Note: the PDK is modified. The flow below ran on ASAP7 with modified .lib files, in which the cells' delays, pin capacitances and power were randomly rescaled. The results are therefore not those of the original ASAP7. The other PDK files (.lef, .gds, wire RC) are unchanged.

==> config.mk <==
export PLATFORM = asap7
export DESIGN_NAME = slot_button_conditioner
export DESIGN_NICKNAME = d
export VERILOG_FILES = /design/src/rtl/slot_pkg.sv /design/src/rtl/slot_debounce_channel.sv /design/src/rtl/slot_button_conditioner.sv
export SDC_FILE = /design/constraint.sdc
export NUM_CORES = 1
export LEC_CHECK = 0
export ABC_CLOCK_PERIOD_IN_PS = 853
export BUFFER_PORTS_ARGS = -buffer_cell BUFx2_ASAP7_75t_R
export CAP_MARGIN = 20
export CORE_MARGIN = 1
export CORE_UTILIZATION = 30
export CORNER = TC
export DETAILED_ROUTE_END_ITERATION = 10
export PLACE_DENSITY = 0.49
export SLEW_MARGIN = 20
export SYNTH_ARGS = -nofsm -noshare
export SYNTH_HDL_FRONTEND = slang
export SYNTH_SLANG_ARGS = --single-unit
export TC_NLDM_LIB_FILES = /design/modified/asap7sc7p5t_AO_RVT_TT_nldm_211120.lib /design/modified/asap7sc7p5t_INVBUF_RVT_TT_nldm_220122.lib /design/modified/asap7sc7p5t_OA_RVT_TT_nldm_211120.lib /design/modified/asap7sc7p5t_SIMPLE_RVT_TT_nldm_211120.lib /design/modified/asap7sc7p5t_SEQ_RVT_TT_nldm_220123.lib
==> constraint.sdc <==
# times in ps, capacitances in fF
create_clock -name clock -period 853 [get_ports clock]
set_clock_uncertainty 15 [all_clocks]
set_input_delay 170.6 -clock clock [delete_from_list [all_inputs] [get_ports clock]]
set_output_delay 170.6 -clock clock [all_outputs]
set_load 2 [all_outputs]
==> src/rtl/slot_pkg.sv <==
// -----------------------------------------------------------------------------
// slot_pkg
// Shared definitions for the slot machine button front end: the per-channel
// debounce FSM state type and the channel index map used to pack the four
// buttons into a bus ordered {stop[2:0], start}.
// -----------------------------------------------------------------------------
package slot_pkg;

    // Per-channel debounce state.
    //   ARM     : waiting to see the button released after reset
    //   IDLE    : released, watching for a press
    //   PRESSED : accepted press, watching for a release
    typedef enum logic [1:0] {
        ARM     = 2'd0,
        IDLE    = 2'd1,
        PRESSED = 2'd2
    } chan_state_e;

    // Channel positions in the packed button bus.
    localparam int CH_START  = 0;
    localparam int CH_LEFT   = 1;
    localparam int CH_MIDDLE = 2;
    localparam int CH_RIGHT  = 3;
    localparam int NUM_CH    = 4;

endpackage

==> src/rtl/slot_debounce_channel.sv <==
// -----------------------------------------------------------------------------
// slot_debounce_channel
// One button channel: 2-flop synchroniser, polarity normalisation, debounce
// FSM with agreement counter, and a registered single-cycle press pulse.
//
// Parameters
//   DEBOUNCE_TICKS    : consecutive agreeing ticks needed to accept a change
//   BUTTON_ACTIVE_LOW : 1 = raw 0 means pressed
// Ports
//   clock      in  system clock
//   reset      in  asynchronous active-low reset
//   tick       in  debounce sample strobe from the shared prescaler
//   button_raw in  raw button level, asynchronous to clock
//   pulse      out one-clock pulse on an accepted press (registered)
//   held       out debounced pressed level (registered)
// -----------------------------------------------------------------------------
module slot_debounce_channel
    import slot_pkg::*;
#(
    parameter int DEBOUNCE_TICKS    = 10,
    parameter bit BUTTON_ACTIVE_LOW = 1'b1
) (
    input  logic clock,
    input  logic reset,
    input  logic tick,
    input  logic button_raw,
    output logic pulse,
    output logic held
);

    localparam int            CW             = $clog2(DEBOUNCE_TICKS + 1);
    localparam logic [CW-1:0] CNT_LAST       = CW'(DEBOUNCE_TICKS - 1);
    localparam logic          RELEASED_LEVEL = BUTTON_ACTIVE_LOW;

    logic          sync_a;
    logic          sync_b;
    logic          pressed;
    logic          toward;
    chan_state_e   state;
    chan_state_e   state_next;
    logic [CW-1:0] cnt;
    logic [CW-1:0] cnt_next;
    logic          fire;
    logic          held_next;

    // Synchroniser resets to the released level so reset never looks like a press.
    always_ff @(posedge clock or negedge reset) begin
        if (!reset) begin
            sync_a <= RELEASED_LEVEL;
            sync_b <= RELEASED_LEVEL;
        end else begin
            sync_a <= button_raw;
            sync_b <= sync_a;
        end
    end

    assign pressed = BUTTON_ACTIVE_LOW ? ~sync_b : sync_b;

    // State and agreement counter register.
    always_ff @(posedge clock or negedge reset) begin
        if (!reset) begin
            state <= ARM;
            cnt   <= '0;
        end else begin
            state <= state_next;
            cnt   <= cnt_next;
        end
    end

    // A tick "agrees" when the sampled level points away from the current
    // state: released for ARM/PRESSED, pressed for IDLE. Any other tick
    // restarts the count.
    always_comb begin
        toward = (state == IDLE) ? pressed : ~pressed;
    end

    // Next-state logic.
    always_comb begin
        state_next = state;
        cnt_next   = cnt;
        if (tick) begin
            if (toward) begin
                if (cnt == CNT_LAST) begin
                    cnt_next = '0;
                    case (state)
                        ARM:     state_next = IDLE;
                        IDLE:    state_next = PRESSED;
                        PRESSED: state_next = IDLE;
                        default: state_next = ARM;
                    endcase
                end else begin
                    cnt_next = cnt + CW'(1);
                end
            end else begin
                cnt_next = '0;
            end
        end
    end

    // Output decode. Only IDLE->PRESSED fires; ARM->IDLE and release are silent.
    always_comb begin
        fire      = (state == IDLE) && (state_next == PRESSED);
        held_next = (state_next == PRESSED);
    end

    // Registered outputs, so the pulse lands on the same edge as the transition.
    always_ff @(posedge clock or negedge reset) begin
        if (!reset) begin
            pulse <= 1'b0;
            held  <= 1'b0;
        end else begin
            pulse <= fire;
            held  <= held_next;
        end
    end

endmodule

==> src/rtl/slot_button_conditioner.sv <==
// -----------------------------------------------------------------------------
// slot_button_conditioner
// Front-end input stage for the slot machine: synchronises and debounces the
// start and three reel-stop buttons and emits clean single-cycle press pulses.
// A shared prescaler sets the debounce sample rate for all four channels.
//
// Parameters
//   CLK_DIV           : clocks per debounce sample tick (>=1)
//   DEBOUNCE_TICKS    : consecutive agreeing ticks to accept a change (>=1)
//   BUTTON_ACTIVE_LOW : 1 = raw 0 means pressed
// Ports
//   clock     in  system clock
//   reset     in  asynchronous active-low reset
//   start_raw in  raw start button
//   stop_raw  in  raw stop buttons [2:0] = {right, middle, left}
//   start     out one-clock start press pulse
//   stop      out one-clock stop press pulses, one per reel
//   held      out debounced pressed levels, {stop[2:0], start}
// -----------------------------------------------------------------------------
module slot_button_conditioner
    import slot_pkg::*;
#(
    parameter int CLK_DIV           = 50000,
    parameter int DEBOUNCE_TICKS    = 10,
    parameter bit BUTTON_ACTIVE_LOW = 1'b1
) (
    input  logic       clock,
    input  logic       reset,
    input  logic       start_raw,
    input  logic [2:0] stop_raw,
    output logic       start,
    output logic [2:0] stop,
    output logic [3:0] held
);

    logic                tick;
    logic [NUM_CH-1:0]   raw_bus;
    logic [NUM_CH-1:0]   pulse_bus;

    // Prescaler: counts 0..CLK_DIV-1; tick on the last count.
    generate
        if (CLK_DIV <= 1) begin : g_no_div
            assign tick = 1'b1;
        end else begin : g_div
            localparam int            PW    = $clog2(CLK_DIV);
            localparam logic [PW-1:0] PLAST = PW'(CLK_DIV - 1);

            logic [PW-1:0] count;

            always_ff @(posedge clock or negedge reset) begin
                if (!reset) begin
                    count <= '0;
                end else if (count == PLAST) begin
                    count <= '0;
                end else begin
                    count <= count + PW'(1);
                end
            end

            assign tick = (count == PLAST);
        end
    endgenerate

    assign raw_bus = {stop_raw, start_raw};

    for (genvar i = 0; i < NUM_CH; i++) begin : g_ch
        slot_debounce_channel #(
            .DEBOUNCE_TICKS   (DEBOUNCE_TICKS),
            .BUTTON_ACTIVE_LOW(BUTTON_ACTIVE_LOW)
        ) u_chan (
            .clock     (clock),
            .reset     (reset),
            .tick      (tick),
            .button_raw(raw_bus[i]),
            .pulse     (pulse_bus[i]),
            .held      (held[i])
        );
    end

    assign start = pulse_bus[CH_START];
    assign stop  = pulse_bus[CH_RIGHT:CH_LEFT];

endmodule

==> asap7_excerpts/config.mk <==
# From asap7/config.mk (excerpt)
# The design's config.mk overrides what is set with ?=.
export DONT_USE_CELLS          = *x1p*_ASAP7* *xp*_ASAP7*
export DONT_USE_CELLS          += SDF* ICG*
export IO_PLACER_H             ?= M4
export IO_PLACER_V             ?= M5
export PLACE_DENSITY ?= 0.60
export MIN_ROUTING_LAYER       ?= M2
export MIN_CLK_ROUTING_LAYER   ?= M4
export MAX_ROUTING_LAYER       ?= M7
==> asap7_excerpts/tech.lef <==
# From asap7/lef/asap7_tech_1x_201209.lef (excerpt)
LAYER M2
  TYPE ROUTING ;
  DIRECTION HORIZONTAL ;
  WIDTH 0.018 ;
  PITCH 0.045 0.036 ;
END M2
LAYER M3
  TYPE ROUTING ;
  DIRECTION VERTICAL ;
  PITCH 0.036 ;
  WIDTH 0.018 ;
END M3
LAYER M4
  TYPE ROUTING ;
  DIRECTION HORIZONTAL ;
  PITCH 0.048 ;
  WIDTH 0.024 ;
END M4
LAYER M5
  TYPE ROUTING ;
  DIRECTION VERTICAL ;
  PITCH 0.048 ;
  WIDTH 0.024 ;
END M5
LAYER M6
  TYPE ROUTING ;
  DIRECTION HORIZONTAL ;
  PITCH 0.064 ;
  WIDTH 0.032 ;
END M6
LAYER M7
  TYPE ROUTING ;
  DIRECTION VERTICAL ;
  PITCH 0.064 ;
  WIDTH 0.032 ;
  TYPE ROUTING ;
  DIRECTION VERTICAL ;
END M7
# From asap7/lef/asap7sc7p5t_28_R_1x_220121a.lef (excerpt)
SITE asap7sc7p5t
  CLASS CORE ;
  SIZE 0.054 BY 0.270 ;
END asap7sc7p5t
==> asap7_excerpts/setRC.tcl <==
# From asap7/setRC.tcl (excerpt)
# kohm/um and fF/um, for estimates until the routed wires are extracted.
set_layer_rc -layer M2 -resistance 4.62311E-02 -capacitance 1.84542E-01
set_layer_rc -layer M3 -resistance 3.63251E-02 -capacitance 1.53955E-01
set_layer_rc -layer M4 -resistance 2.03083E-02 -capacitance 1.89434E-01
set_layer_rc -layer M5 -resistance 1.93005E-02 -capacitance 1.71593E-01
set_layer_rc -layer M6 -resistance 1.18619E-02 -capacitance 1.76146E-01
set_layer_rc -layer M7 -resistance 1.25311E-02 -capacitance 1.47030E-01
set_wire_rc -signal -resistance 3.23151E-02 -capacitance 1.73323E-01
set_wire_rc -clock -resistance 5.13971E-02 -capacitance 1.44549E-01
==> asap7_excerpts/modified/cells.lib <==
/* Modified .lib (not the original ASAP7 values) */
/* An excerpt, not the whole library; the values are the modified ones that the flow read. Cells:
   for some kinds of gate, the type with the most instances after synthesis (run 1). It also covers
   part of the worst setup path after synthesis (run 1). Some of that path's arcs have their delay
   table, with only the index points near the path's slews and loads. Where several tables fit an
   arc's edges, the slowest sets its delay; tables that set no delay on this path are left out. The
   other tables are samples, cut to their first index points. Units and nominal conditions, the same
   in each file, are given once. Everything else is left out. */
/* /design/modified/asap7sc7p5t_AO_RVT_TT_nldm_211120.lib (modified) */
library (asap7sc7p5t_AO_RVT_TT_nldm_211120) {
  delay_model : table_lookup;
  capacitive_load_unit (1,ff);
  leakage_power_unit : "1pW";
  time_unit : "1ps";
  voltage_unit : "1V";
  nom_voltage : 0.7;
  lu_table_template (delay_template_7x7_x1) {
    variable_1 : input_net_transition;
    variable_2 : total_output_net_capacitance;
  }
  cell (AO21x1_ASAP7_75t_R) {
    area : 0.08748;
    leakage_power () {
      value : 288.773;
    }
    pin (Y) {
      direction : output;
      function : "(A1 * A2) + (B)";
      timing () {
        related_pin : "B";
        timing_sense : positive_unate;
        timing_type : combinational;
        when : "(!A1 * A2)";
        cell_fall (delay_template_7x7_x1) {
          index_1 ("10, 20");
          index_2 ("0.72, 1.44");
          values ( \
            "25.1466, 28.6253", \
            "28.0638, 31.5194" \
          );
        }
      }
    }
    pin (A1) {
      direction : input;
      capacitance : 0.578266;
    }
    pin (A2) {
      direction : input;
      capacitance : 0.592821;
    }
    pin (B) {
      direction : input;
      capacitance : 0.593566;
    }
  }
}
/* /design/modified/asap7sc7p5t_INVBUF_RVT_TT_nldm_220122.lib (modified) */
library (asap7sc7p5t_INVBUF_RVT_TT_nldm_211120) {
  lu_table_template (delay_template_7x7_x1) {
    variable_1 : input_net_transition;
    variable_2 : total_output_net_capacitance;
  }
  power_lut_template (power_template_7x7_x1) {
    variable_1 : input_transition_time;
    variable_2 : total_output_net_capacitance;
  }
  cell (BUFx2_ASAP7_75t_R) {
    area : 0.0729;
    leakage_power () {
      value : 297.409;
    }
    pin (Y) {
      direction : output;
      function : "A";
    }
    pin (A) {
      direction : input;
      capacitance : 0.609078;
    }
  }
  cell (BUFx6f_ASAP7_75t_R) {
    area : 0.1458;
    pin (Y) {
      direction : output;
      function : "A";
      timing () {
        related_pin : "A";
        timing_sense : positive_unate;
        timing_type : combinational;
        cell_fall (delay_template_7x7_x1) {
          index_1 ("10, 20, 40, 80");
          index_2 ("2.88, 5.76, 11.52");
          values ( \
            "22.8147, 25.7177, 30.5776", \
            "27.4259, 30.2878, 35.1482", \
            "35.1831, 38.187, 43.2163", \
            "45.8963, 49.1662, 54.4054" \
          );
        }
      }
    }
    pin (A) {
      direction : input;
      capacitance : 1.37127;
    }
  }
  cell (INVx1_ASAP7_75t_R) {
    area : 0.04374;
    leakage_power () {
      value : 87.9931;
    }
    pin (Y) {
      direction : output;
      function : "!A";
      timing () {
        related_pin : "A";
        timing_sense : negative_unate;
        timing_type : combinational;
        cell_rise (delay_template_7x7_x1) {
          index_1 ("5, 10, 20");
          index_2 ("0.72, 1.44, 2.88");
          values ( \
            "10.2226, 14.5651, 23.0517", \
            "12.8751, 17.1915, 25.6231", \
            "17.1579, 22.5975, 31.3236" \
          );
        }
      }
      internal_power () {
        related_pin : "A";
        rise_power (power_template_7x7_x1) {
          index_1 ("5, 10, 20");
          index_2 ("0.72, 1.44");
          values ( \
            "0.0741614, 0.0761018", \
            "0.0709046, 0.0727352", \
            "0.0697626, 0.0709198" \
          );
        }
      }
    }
    pin (A) {
      direction : input;
      capacitance : 0.533138;
    }
  }
}
/* /design/modified/asap7sc7p5t_OA_RVT_TT_nldm_211120.lib (modified) */
library (asap7sc7p5t_OA_RVT_TT_nldm_211120) {
  lu_table_template (delay_template_7x7_x1) {
    variable_1 : input_net_transition;
    variable_2 : total_output_net_capacitance;
  }
  cell (OA21x2_ASAP7_75t_R) {
    area : 0.10206;
    leakage_power () {
      value : 192.048;
    }
    pin (Y) {
      direction : output;
      function : "(A1 * B) + (A2 * B)";
      timing () {
        related_pin : "A1";
        timing_sense : positive_unate;
        timing_type : combinational;
        cell_rise (delay_template_7x7_x1) {
          index_1 ("5, 10, 20");
          index_2 ("1.44, 2.88");
          values ( \
            "23.1384, 27.184", \
            "24.8068, 28.8496", \
            "28.4381, 32.4195" \
          );
        }
      }
    }
    pin (A1) {
      direction : input;
      capacitance : 0.42156;
    }
    pin (A2) {
      direction : input;
      capacitance : 0.444517;
    }
    pin (B) {
      direction : input;
      capacitance : 0.435217;
    }
  }
}
/* /design/modified/asap7sc7p5t_SIMPLE_RVT_TT_nldm_211120.lib (modified) */
library (asap7sc7p5t_SIMPLE_RVT_TT_nldm_211120) {
  lu_table_template (delay_template_7x7_x1) {
    variable_1 : input_net_transition;
    variable_2 : total_output_net_capacitance;
  }
  power_lut_template (power_template_7x7_x1) {
    variable_1 : input_transition_time;
    variable_2 : total_output_net_capacitance;
  }
  cell (AND3x1_ASAP7_75t_R) {
    area : 0.08748;
    leakage_power () {
      value : 123.935;
    }
    pin (Y) {
      direction : output;
      function : "(A * B * C)";
      timing () {
        related_pin : "A";
        timing_sense : positive_unate;
        timing_type : combinational;
        cell_rise (delay_template_7x7_x1) {
          index_1 ("5, 10, 20");
          index_2 ("0.72, 1.44, 2.88");
          values ( \
            "19.2748, 22.6033, 28.2957", \
            "20.4151, 23.7853, 29.4122", \
            "22.9373, 26.2105, 31.893" \
          );
        }
      }
      internal_power () {
        related_pin : "C";
        rise_power (power_template_7x7_x1) {
          index_1 ("5, 10, 20");
          index_2 ("0.72, 1.44, 2.88");
          values ( \
            "0.0615359, 0.0642202, 0.0671053", \
            "0.0595123, 0.0620736, 0.064976", \
            "0.0565291, 0.0588529, 0.0602947" \
          );
        }
      }
    }
    pin (A) {
      direction : input;
      capacitance : 0.60155;
    }
    pin (B) {
      direction : input;
      capacitance : 0.564075;
    }
    pin (C) {
      direction : input;
      capacitance : 0.563336;
    }
  }
  cell (NAND2x1_ASAP7_75t_R) {
    area : 0.08748;
    leakage_power () {
      value : 116.781;
    }
    pin (Y) {
      direction : output;
      function : "(!A) + (!B)";
      timing () {
        related_pin : "A";
        timing_sense : negative_unate;
        timing_type : combinational;
        cell_rise (delay_template_7x7_x1) {
          index_1 ("5, 10, 20");
          index_2 ("0.72, 1.44, 2.88");
          values ( \
            "17.7448, 22.8136, 32.7", \
            "20.6782, 25.9133, 35.7667", \
            "26.9337, 32.0702, 42.0457" \
          );
        }
      }
    }
    pin (A) {
      direction : input;
      capacitance : 0.742637;
    }
    pin (B) {
      direction : input;
      capacitance : 0.742748;
    }
  }
  cell (NOR2x1_ASAP7_75t_R) {
    area : 0.08748;
    leakage_power () {
      value : 178.897;
    }
    pin (Y) {
      direction : output;
      function : "(!A * !B)";
      timing () {
        related_pin : "A";
        timing_sense : negative_unate;
        timing_type : combinational;
        cell_rise (delay_template_7x7_x1) {
          index_1 ("5, 10, 20");
          index_2 ("0.72, 1.44");
          values ( \
            "8.9263, 11.6247", \
            "10.3724, 13.0921", \
            "12.6685, 15.6948" \
          );
        }
      }
    }
    pin (A) {
      direction : input;
      capacitance : 0.961306;
    }
    pin (B) {
      direction : input;
      capacitance : 0.976493;
    }
  }
  cell (OR2x2_ASAP7_75t_R) {
    area : 0.08748;
    pin (Y) {
      direction : output;
      function : "(A) + (B)";
      timing () {
        related_pin : "B";
        timing_sense : positive_unate;
        timing_type : combinational;
        cell_fall (delay_template_7x7_x1) {
          index_1 ("5, 10, 20, 40");
          index_2 ("1.44, 2.88");
          values ( \
            "25.0142, 28.7981", \
            "26.5086, 30.2748", \
            "30.0539, 33.8207", \
            "36.5927, 40.4161" \
          );
        }
      }
    }
    pin (A) {
      direction : input;
      capacitance : 0.526986;
    }
    pin (B) {
      direction : input;
      capacitance : 0.541595;
    }
  }
  cell (OR4x1_ASAP7_75t_R) {
    area : 0.10206;
    leakage_power () {
      value : 98.5979;
    }
    pin (Y) {
      direction : output;
      function : "(A) + (B) + (C) + (D)";
    }
    pin (A) {
      direction : input;
      capacitance : 0.620022;
    }
    pin (B) {
      direction : input;
      capacitance : 0.573929;
    }
    pin (C) {
      direction : input;
      capacitance : 0.569688;
    }
    pin (D) {
      direction : input;
      capacitance : 0.589921;
    }
  }
  cell (TIEHIx1_ASAP7_75t_R) {
    area : 0.04374;
    leakage_power () {
      value : 1.02589;
    }
    pin (H) {
      direction : output;
      function : "1";
    }
  }
  cell (XNOR2x2_ASAP7_75t_R) {
    area : 0.16038;
    leakage_power () {
      value : 283.844;
    }
    pin (Y) {
      direction : output;
      function : "(A * B) + (!A * !B)";
      timing () {
        related_pin : "A";
        timing_sense : positive_unate;
        timing_type : combinational;
        when : "B";
        cell_rise (delay_template_7x7_x1) {
          index_1 ("5, 10, 20");
          index_2 ("1.44, 2.88, 5.76");
          values ( \
            "29.2708, 34.2107, 42.6939", \
            "30.8141, 35.7533, 44.2383", \
            "33.8191, 38.7419, 47.1954" \
          );
        }
      }
    }
    pin (A) {
      direction : input;
      capacitance : 0.739218;
    }
    pin (B) {
      direction : input;
      capacitance : 0.714664;
    }
  }
}
/* /design/modified/asap7sc7p5t_SEQ_RVT_TT_nldm_220123.lib (modified) */
library (asap7sc7p5t_SEQ_RVT_TT_nldm_220123) {
  lu_table_template (delay_template_7x7) {
    variable_1 : input_net_transition;
    variable_2 : total_output_net_capacitance;
  }
  power_lut_template (passive_power_template_7x1) {
    variable_1 : input_transition_time;
  }
  cell (DFFASRHQNx1_ASAP7_75t_R) {
    area : 0.37908;
    leakage_power () {
      value : 554.026;
    }
    pin (QN) {
      direction : output;
      function : "IQN";
      timing () {
        related_pin : "CLK";
        timing_sense : non_unate;
        timing_type : rising_edge;
        cell_fall (delay_template_7x7) {
          index_1 ("5, 10");
          index_2 ("2.88, 5.76");
          values ( \
            "71.9212, 86.2905", \
            "73.7716, 88.1407" \
          );
        }
      }
    }
    pin (CLK) {
      direction : input;
      capacitance : 0.337916;
      internal_power () {
        when : "(!D * !RESETN * !SETN * !QN)";
        rise_power (passive_power_template_7x1) {
          index_1 ("5, 10");
          values ( \
            "0.205601, 0.203363" \
          );
        }
      }
    }
    pin (D) {
      direction : input;
      capacitance : 0.410026;
    }
    pin (RESETN) {
      direction : input;
      capacitance : 0.540047;
    }
    pin (SETN) {
      direction : input;
      capacitance : 0.787999;
    }
    ff (IQN,IQNN) {
      clear : "!SETN";
      clocked_on : "CLK";
      next_state : "!D";
      preset : "!RESETN";
    }
  }
}
(results with the modified .lib)
[The excerpt's cells in the synthesized netlist (run 1)]
Instances and area
  DFFASRHQNx1: count 56, area 21.228 um^2
  INVx1: count 48, area 2.100 um^2
  AND3x1: count 25, area 2.187 um^2
  AO21x1: count 23, area 2.012 um^2
  BUFx2: count 14, area 1.021 um^2
  XNOR2x2: count 13, area 2.085 um^2
  OR4x1: count 11, area 1.123 um^2
  NOR2x1: count 8, area 0.700 um^2
  OA21x2: count 6, area 0.612 um^2
  OR2x2: count 6, area 0.525 um^2
  NAND2x1: count 4, area 0.350 um^2
  BUFx6f: count 2, area 0.292 um^2
  TIEHIx1: count 1, area 0.044 um^2
  other types (12): count 65, area 6.882 um^2
  total: count 282, area 41.159 um^2

[Cell delays on the worst setup path before layout (run 1)]
No wires, ideal clock.
Start of the path
  path type: flip-flop to flip-flop
  launch clock arrival: 0.0 ps
Arcs
  DFFASRHQNx1: pins CLK->QN, edge in and out rise->fall, input slew 0.0 ps, output load 3.03 fF, arc delay 70.8 ps, output arrival 70.8 ps
  OR4x1: pins D->Y, edge in and out fall->fall, input slew 41.9 ps, output load 1.37 fF, arc delay 51.6 ps, output arrival 122.4 ps
  BUFx6f: pins A->Y, edge in and out fall->fall, input slew 20.8 ps, output load 5.92 fF, arc delay 30.7 ps, output arrival 153.1 ps
  OR2x2: pins B->Y, edge in and out fall->fall, input slew 15.0 ps, output load 1.17 fF, arc delay 27.6 ps, output arrival 180.7 ps
  OR3x2: pins C->Y, edge in and out fall->fall, input slew 11.9 ps, output load 4.30 fF, arc delay 48.4 ps, output arrival 229.0 ps
  BUFx6f: pins A->Y, edge in and out fall->fall, input slew 26.8 ps, output load 5.49 fF, arc delay 32.7 ps, output arrival 261.7 ps
  AO21x1: pins B->Y, edge in and out fall->fall, input slew 14.7 ps, output load 0.46 fF, arc delay 25.3 ps, output arrival 287.0 ps
  AO32x1: pins B1->Y, edge in and out fall->fall, input slew 10.5 ps, output load 0.41 fF, arc delay 32.1 ps, output arrival 319.1 ps
End of the path
  arrival time: 319.1 ps
  required time: 828.8 ps
  setup slack: 509.6 ps

(results with the modified .lib)
==> qor.yml, run 1 <==
status:
  status: "completed"
sta:
  grt_setup_unrepaired: "no"
  max_freq_mhz: 2664
  slew_headroom_pct: 44.89
  min_period_ps: 375.4
  final-hold-violation-count: 0
  slew_violations: 0
  tns_ps: 0
  setup_viol: 0
  fin_ws_ps: 477.6
  tightest_slew_ps: 176.4
  post-route-period-util_pct: 44.00
routing:
  wl_m2_um: 268
  dr_wl_m4_um: 38
  dr_wl_m3_um: 332
  dr.pass1.iters: 3
  drtIter0Drc: 72
  ant_nets: 0
  dr_total_vias: 2616
  wl_um: 653
  drc: 0
  viasPerCell: 6.098
  wl_per_cell_um: 1.522
global_routing:
  grt.total_usage_pct: 4.469
  grt_pass1_wl_mm: 1.105
  grt_pass1_vias: 2424
  grt-ovfl-total: 0
  grt_max_degree: 57
yosys:
  ys_seq_area_share_pct: 51.58
  synthFlopType: "DFFASRHQNx1"
  syn_area_um2: 41.16
  yosys_warnings: 1
  synth_top_area_share_pct: 51.58
  synth.avg_cell_area_um2: 0.1460
  ys_seq_elements: 56
  syn_inst: 282
  ys_types: 25
  yosysTopAreaCell: "DFFASRHQNx1"
  async_reset_ff_share_pct: 100.0
  synthTopCellsByArea: "DFFASRHQNx1 (52%), AND3x1 (5.3%), INVx1 (5.1%)"
worst_setup_path:
  worstSetupEndpointType: "flip-flop"
  max_stage_delay_ps: 84
  startpoint_type: "flip-flop"
  crit_arrival_ps: 435
  crit_type: "flip-flop to flip-flop"
  crit_chain: "OR4x1 > OR2x2 > OR3x2 > AND2x2 > OR4x1"
  cp_common_cell: "OR4x1"
  critPathSlowestCell: "DFFASRHQNx1"
  crit_required_ps: 913
  path_max_fanout: 24
clocking:
  ctsHoldBuffers: 0
  cts_buffers: 5
  clk_latency_ps: 78
  root_buffer: "BUFx4"
  htree_levels: 2
  cts.repair.resized: 0
  clk_pin_slew_ps: 32
  tritoncts: "done"
  cts_setup_buffers: 0
  clock-sinks: 56
  clock_path_buffers: 2
power_and_ir_drop:
  peakVddDrop_mv: 0.6104
  p_switching_uw: 23.88
  power_frac_seq_pct: 49.2
  internal-power_uw: 48.81
  p_clk_share_pct: 45.4
  p_leak_nw: 52.37
  p_sw_share_pct: 32.83
  p_comb_share_pct: 5.4
  power_density_mw_per_mm2: 1564
cells_and_area:
  drive_above_1_share_pct: 20.12
  fillers: 657
  area_growth_pct: 13.00
  multi_input_area_um2: 16.48
  stdcell_count: 429
  regArea_um2: 21.23
  antenna_cells: 0
  final_cell_area_um2: 46.51
  nets: 348
floorplanning:
  core_um2: 135.4
  pin_count: 14
  die_h_um: 13.71
  die_area_um2: 188.0
  die_width_um: 13.71
  rows: 43
  start_util_pct: 30.39
place:
  dp.final_hpwl_um: 446.4
  dp_slack_ps: 482.1
  place_congestion: 0.5129
  io_buffers: 13
  dp.cells: 421
  placed_area_um2: 45.80
hold_path:
  min_path_type: "flip-flop to flip-flop"
flow_run:
  maxCapViolCount: 0
-- kinds of logic (layout without fill, tap and decap cells) --
logic type / after synthesis / count (layout) / synth area share (%)
flip-flops: 56 / 56 / 51.58
other: 1 / 56 / 0.1063
XOR/XNOR: 16 / 16 / 6.235
buffers and inverters: 64 / 70 / 8.289
AND/OR/NAND/NOR: 102 / 102 / 23.24
AO/OA/AOI/OAI: 43 / 43 / 10.56
-- cell type report --
class | instances | share of cell area [%]
clock buffers | 6 | 1.285
clock inverters | 2 | 0.2508
multi-input cells | 161 | 35.42
inverters | 48 | 4.514
repair buffers | 14 | 2.226
flip-flops and latches | 56 | 45.64
well taps | 86 | 5.392
tie cells | 56 | 5.266
-- critical path: cells and delay by family, from the launching register on --
family           cells  cell delay [ps]
flip-flops           1               84
AND/OR/NAND/NOR      5              270
-- placed cells by master, fill, tap and decap left out, types with 2 or more instances in the layout --
master	count
TIEHIx1	56
AND4x1	18
BUFx2	13
OR4x1	11
OR2x2	6
BUFx3	2
AO32x1	2
OAI21x1	3
BUFx4	5
XOR2x2	3
OA211x2	5
OR3x1	8
OR5x1	2
OA21x2	6
NAND2x1	4
AND3x1	25
AO221x1	2
DFFASRHQNx1	56
NOR2x1	8
AO22x1	2
AND5x1	5
AO21x1	23
XNOR2x2	13
AND2x2	14
INVx1	49
-- sequential cells by signal, indices dropped and copies added, names as in the netlist --
signal and count:
g_ch.u_chan.sync_b 4, g_ch.u_chan.state 8, g_ch.u_chan.cnt 16, g_ch.u_chan.sync_a 4, g_div.count 16, g_ch.u_chan.pulse 4, g_ch.u_chan.held 4
-- power groups by stage --
stage	clock network, mW	logic [mW]	registers, mW
6_report	0.0331	0.00394	0.0358
3_5_place_dp	0	0.00399	0.0370
4_1_cts	0.0346	0.00400	0.0357
3_3_place_gp	0	0.00397	0.0370
5_1_grt	0.0369	0.00444	0.0357
2_1_floorplan	0	0.00213	0.0370
-- per-stage QoR --
| stage | hold slack, ps | total power, mW | utilization (%) |
|---|---|---|---|
| 2_1_floorplan | 37.56 | 0.03912 | - |
| 3_5_place_dp | 38.40 | 0.04103 | 33.82 |
| 3_3_place_gp | 38.00 | 0.04101 | 33.82 |
| 6_report | 36.88 | 0.07275 | 34.35 |
| 5_1_grt | 38.02 | 0.07702 | 34.35 |
| 4_1_cts | 37.14 | 0.07434 | 34.35 |
-- cells in the mapped netlist, types with 2 or more instances --
master / number
AND2x2: 14
AND3x1: 25
AND4x1: 18
AND5x1: 5
AO21x1: 23
AO221x1: 2
AO22x1: 2
AO32x1: 2
BUFx2: 14
BUFx6f: 2
DFFASRHQNx1: 56
INVx1: 48
NAND2x1: 4
NOR2x1: 8
OA211x2: 5
OA21x2: 6
OAI21x1: 3
OR2x2: 6
OR3x1: 8
OR4x1: 11
OR5x1: 2
XNOR2x2: 13
XOR2x2: 3
-- final timing paths --
kind                                                  from                           endpoint  slack [ps]  cells after the start
max                               g_div.count[0]$_DFF_PN0_  g_ch[2].u_chan.cnt[3]$_DFFE_PN0P_         478                      5
min                        g_ch[1].u_chan.sync_a$_DFF_PN1_    g_ch[1].u_chan.sync_b$_DFF_PN1_          37                      1
max reg2reg                       g_div.count[0]$_DFF_PN0_  g_ch[2].u_chan.cnt[3]$_DFFE_PN0P_         478                      5
min reg2reg                g_ch[1].u_chan.sync_a$_DFF_PN1_    g_ch[1].u_chan.sync_b$_DFF_PN1_          37                      1
max in group asynchronous                            reset    g_ch[0].u_chan.sync_b$_DFF_PN1_         611                      2
min in group asynchronous                            reset      g_ch[2].u_chan.held$_DFF_PN0_         124                      2
-- routing by layer --
| metal | vias to the layer above | track usage [%] | part of all wire [%] |
|---|---|---|---|
| M1 | 1015 | - | - |
| M2 | 1492 | 9.614 | 41 |
| M3 | 97 | 9.159 | 51 |
| M4 | 12 | 1.748 | 5.8 |
| M5 | 0 | 1.260 | 2.1 |
| M6 | 0 | 0 | 0 |
| M7 | - | 0 | 0 |
Note: power is estimated with default switching activity, not from simulation.
==> run 2, diff against run 1 <==
--- a/config.mk
+++ b/config.mk
@@ -5,14 +5,15 @@
 export SDC_FILE = /design/constraint.sdc
 export NUM_CORES = 1
 export LEC_CHECK = 0
-export ABC_CLOCK_PERIOD_IN_PS = 853
+export ABC_AREA = 1
+export ABC_CLOCK_PERIOD_IN_PS = 330
 export BUFFER_PORTS_ARGS = -buffer_cell BUFx2_ASAP7_75t_R
 export CAP_MARGIN = 20
 export CORE_MARGIN = 1
 export CORE_UTILIZATION = 30
 export CORNER = TC
 export DETAILED_ROUTE_END_ITERATION = 10
-export PLACE_DENSITY = 0.49
+export PLACE_DENSITY = 0.5
 export SLEW_MARGIN = 20
 export SYNTH_ARGS = -nofsm -noshare
 export SYNTH_HDL_FRONTEND = slang
==> constraint.sdc (replaced) <==
# times in ps, capacitances in fF
create_clock -name clock -period 330 [get_ports clock]
set_clock_uncertainty 15 [all_clocks]
set_input_delay 66 -clock clock [delete_from_list [all_inputs] [get_ports clock]]
set_output_delay 66 -clock clock [all_outputs]
set_load 2 [all_outputs]
(results with the modified .lib)
==> qor.yml, run 2 <==
status:
  status: "completed"
cells_and_area:
  area_growth_pct: 13.82
  fillers: 830
  regArea_um2: 21.23
  top_regs: "g_ch.u_chan.cnt (16), g_div.count (16), g_ch.u_chan.state (8)"
  final_common_cell: "NOR2x1"
  nets: 456
  drive_above_1_share_pct: 20.89
  antenna_cells: 0
  multi_input_area_um2: 23.87
  layout_common_cells: "NOR2x1 (57), INVx1 (56), DFFASRHQNx1 (56), TIEHIx1 (56), OAI21x1 (51)"
yosys:
  ys_types: 23
  async_reset_ff_share_pct: 100.0
  ys_seq_elements: 56
  synth.avg_cell_area_um2: 0.1329
  yosysMostFrequentCell: "NOR2x1"
  yosys_warnings: 1
  syn_area_um2: 49.59
  yosysTopAreaCell: "DFFASRHQNx1"
  ys_seq_area_share_pct: 42.81
  syn_inst: 373
  ys_top_cells_by_count: "NOR2x1 (57), DFFASRHQNx1 (56), INVx1 (56)"
  synth_top_area_share_pct: 42.81
  synthFlopType: "DFFASRHQNx1"
  synthTopCellsByArea: "DFFASRHQNx1 (43%), OAI21x1 (12%), NOR2x1 (10%)"
flow_run:
  maxCapViolCount: 0
floorplanning:
  die_width_um: 14.86
  die_h_um: 14.86
  core_um2: 162.4
  die_area_um2: 220.7
  start_util_pct: 30.53
  pin_count: 14
  rows: 47
worst_setup_path:
  critPathSlowestCell: "DFFASRHQNx1"
  crit_chain: "INVx2 > NOR2x1 > NOR2x1 > NOR2x1 > INVx2 > NOR2x1 > AND2x2 > INVx1 > AOI21x1"
  startpoint_type: "flip-flop"
  r2r_slack_ps: 28
  reg2reg_to: "g_ch[1].u_chan.cnt[1]$_DFFE_PN0P_"
  crit_arrival_ps: 349
  reg2reg_from: "g_ch[1].u_chan.state[1]$_DFF_PN0_"
  max_stage_delay_ps: 89
  crit_buf_inv: 3
  path_max_fanout: 4
  critPathTopFamily: "simple AND/OR/NAND/NOR gates"
  crit_required_ps: 378
  worstSetupEndpointType: "flip-flop"
  cp_common_cell: "NOR2x1"
  reg2reg_depth: 9
  crit_type: "flip-flop to flip-flop"
power_and_ir_drop:
  power_density_mw_per_mm2: 3460
  p_leak_nw: 71.18
  peakVddDrop_mv: 1.671
clocking:
  clock_path_buffers: 2
  htree_levels: 2
  cts_buffers: 5
  clk_latency_ps: 79
  clock-sinks: 56
  clk_pin_slew_ps: 33
  tritoncts: "done"
  root_buffer: "BUFx4"
  cts_setup_buffers: 0
hold_path:
  min_path_type: "primary input to async pin"
routing:
  wl_um: 859
  dr_wl_m3_um: 434
  dr_wl_m4_um: 36
  ant_nets: 0
  wl_per_cell_um: 1.579
  wl_m2_um: 364
  drc: 0
  viasPerCell: 5.825
  dr.pass1.iters: 3
  dr_total_vias: 3169
  drtIter0Drc: 53
sta:
  slew_violations: 0
  setup_viol: 0
  fin_ws_ps: 28.45
  final-hold-violation-count: 0
  tightest_slew_ps: 144.7
  post-route-period-util_pct: 91.38
  tns_ps: 0
  grt_setup_unrepaired: "no"
  slew_headroom_pct: 54.80
  max_freq_mhz: 3316
  min_period_ps: 301.5
global_routing:
  grt_pass1_wl_mm: 1.414
  grt.total_usage_pct: 4.973
  grt_max_degree: 28
  use_m2_pct: 11.22
  grt-ovfl-total: 0
  grt_pass1_vias: 2989
  use_m4_pct: 1.234
  top_usage_layer: "M2"
  use_m3_pct: 9.981
place:
  place_congestion: 0.5409
  dp_slack_ps: 26.46
  io_buffers: 13
  dp.final_hpwl_um: 648.5
[run 2: what timing repair did]
action	CTS	global route
gates resized for setup	0	0
endpoints found under the hold margin	20	0
hold buffers	9	0
[run 2: cell families (layout without fill, tap and decap cells)]
kind of cell / count (synthesis) / after routing / share of synthesized area (%)
DFF: 56 / 56 / 42.81
AOI/OAI and AO/OA: 81 / 81 / 18.52
xor gates and xnor gates: 11 / 11 / 3.558
other: 1 / 56 / 0.08821
buffers and inverters: 83 / 105 / 8.968
and+or+nand+nor: 141 / 141 / 26.05
[run 2: per-layer routing]
| metal | part of all wire (%) | vias to the layer above |
|---|---|---|
| M1 | - | 1272 |
| M2 | 42 | 1787 |
| M3 | 51 | 88 |
| M4 | 4.2 | 22 |
| M5 | 2.8 | 0 |
| M6 | 0 | 0 |
| M7 | 0 | - |
[run 2: how the worst max path moves through the flow]
stage	cells past startpoint	slack [ps]	start	end
6_report	9	28	g_ch[1].u_chan.state[1]$_DFF_PN0_	g_ch[1].u_chan.cnt[1]$_DFFE_PN0P_
5_1_grt	9	17	g_ch[1].u_chan.state[1]$_DFF_PN0_	g_ch[1].u_chan.cnt[1]$_DFFE_PN0P_
4_1_cts	9	29	g_ch[1].u_chan.state[1]$_DFF_PN0_	g_ch[1].u_chan.cnt[1]$_DFFE_PN0P_
3_5_place_dp	9	26	g_ch[1].u_chan.state[1]$_DFF_PN0_	g_ch[1].u_chan.cnt[1]$_DFFE_PN0P_
3_3_place_gp	9	29	g_ch[1].u_chan.state[1]$_DFF_PN0_	g_ch[1].u_chan.cnt[1]$_DFFE_PN0P_
2_1_floorplan	9	52	g_ch[1].u_chan.state[1]$_DFF_PN0_	g_ch[1].u_chan.cnt[1]$_DFFE_PN0P_
[run 2: power by group]
group          leakage (nW)  switching, mW  internal [mW]  total [mW]
combinational          53.3         0.0114        0.00410      0.0155
sequential             16.1       0.000585         0.0915      0.0921
clock                  1.75         0.0516         0.0361      0.0876
total                  71.2         0.0635          0.132       0.195
[run 2: layout make-up]
type | instances | share of cell area [%]
flip-flops and latches | 56 | 37.61
multi-input cells | 233 | 42.29
repair buffers | 29 | 3.927
inverters | 69 | 5.761
well taps | 94 | 4.857
clock buffers | 7 | 1.214
tie cells | 56 | 4.340
[run 2: through the flow]
stage	hold WS [ps]	area, µm²	total power, mW	utilization [%]	cells
after detailed placement	38.29	55.10	0.1092	33.93	528
after global routing	10.84	56.44	0.2070	34.75	544
after global placement	37.99	55.10	0.1092	33.93	528
final	13.34	56.44	0.1953	34.75	544
after CTS	12.82	56.44	0.1998	34.75	544
after floorplan	22.47	51.99	0.1033	-	428
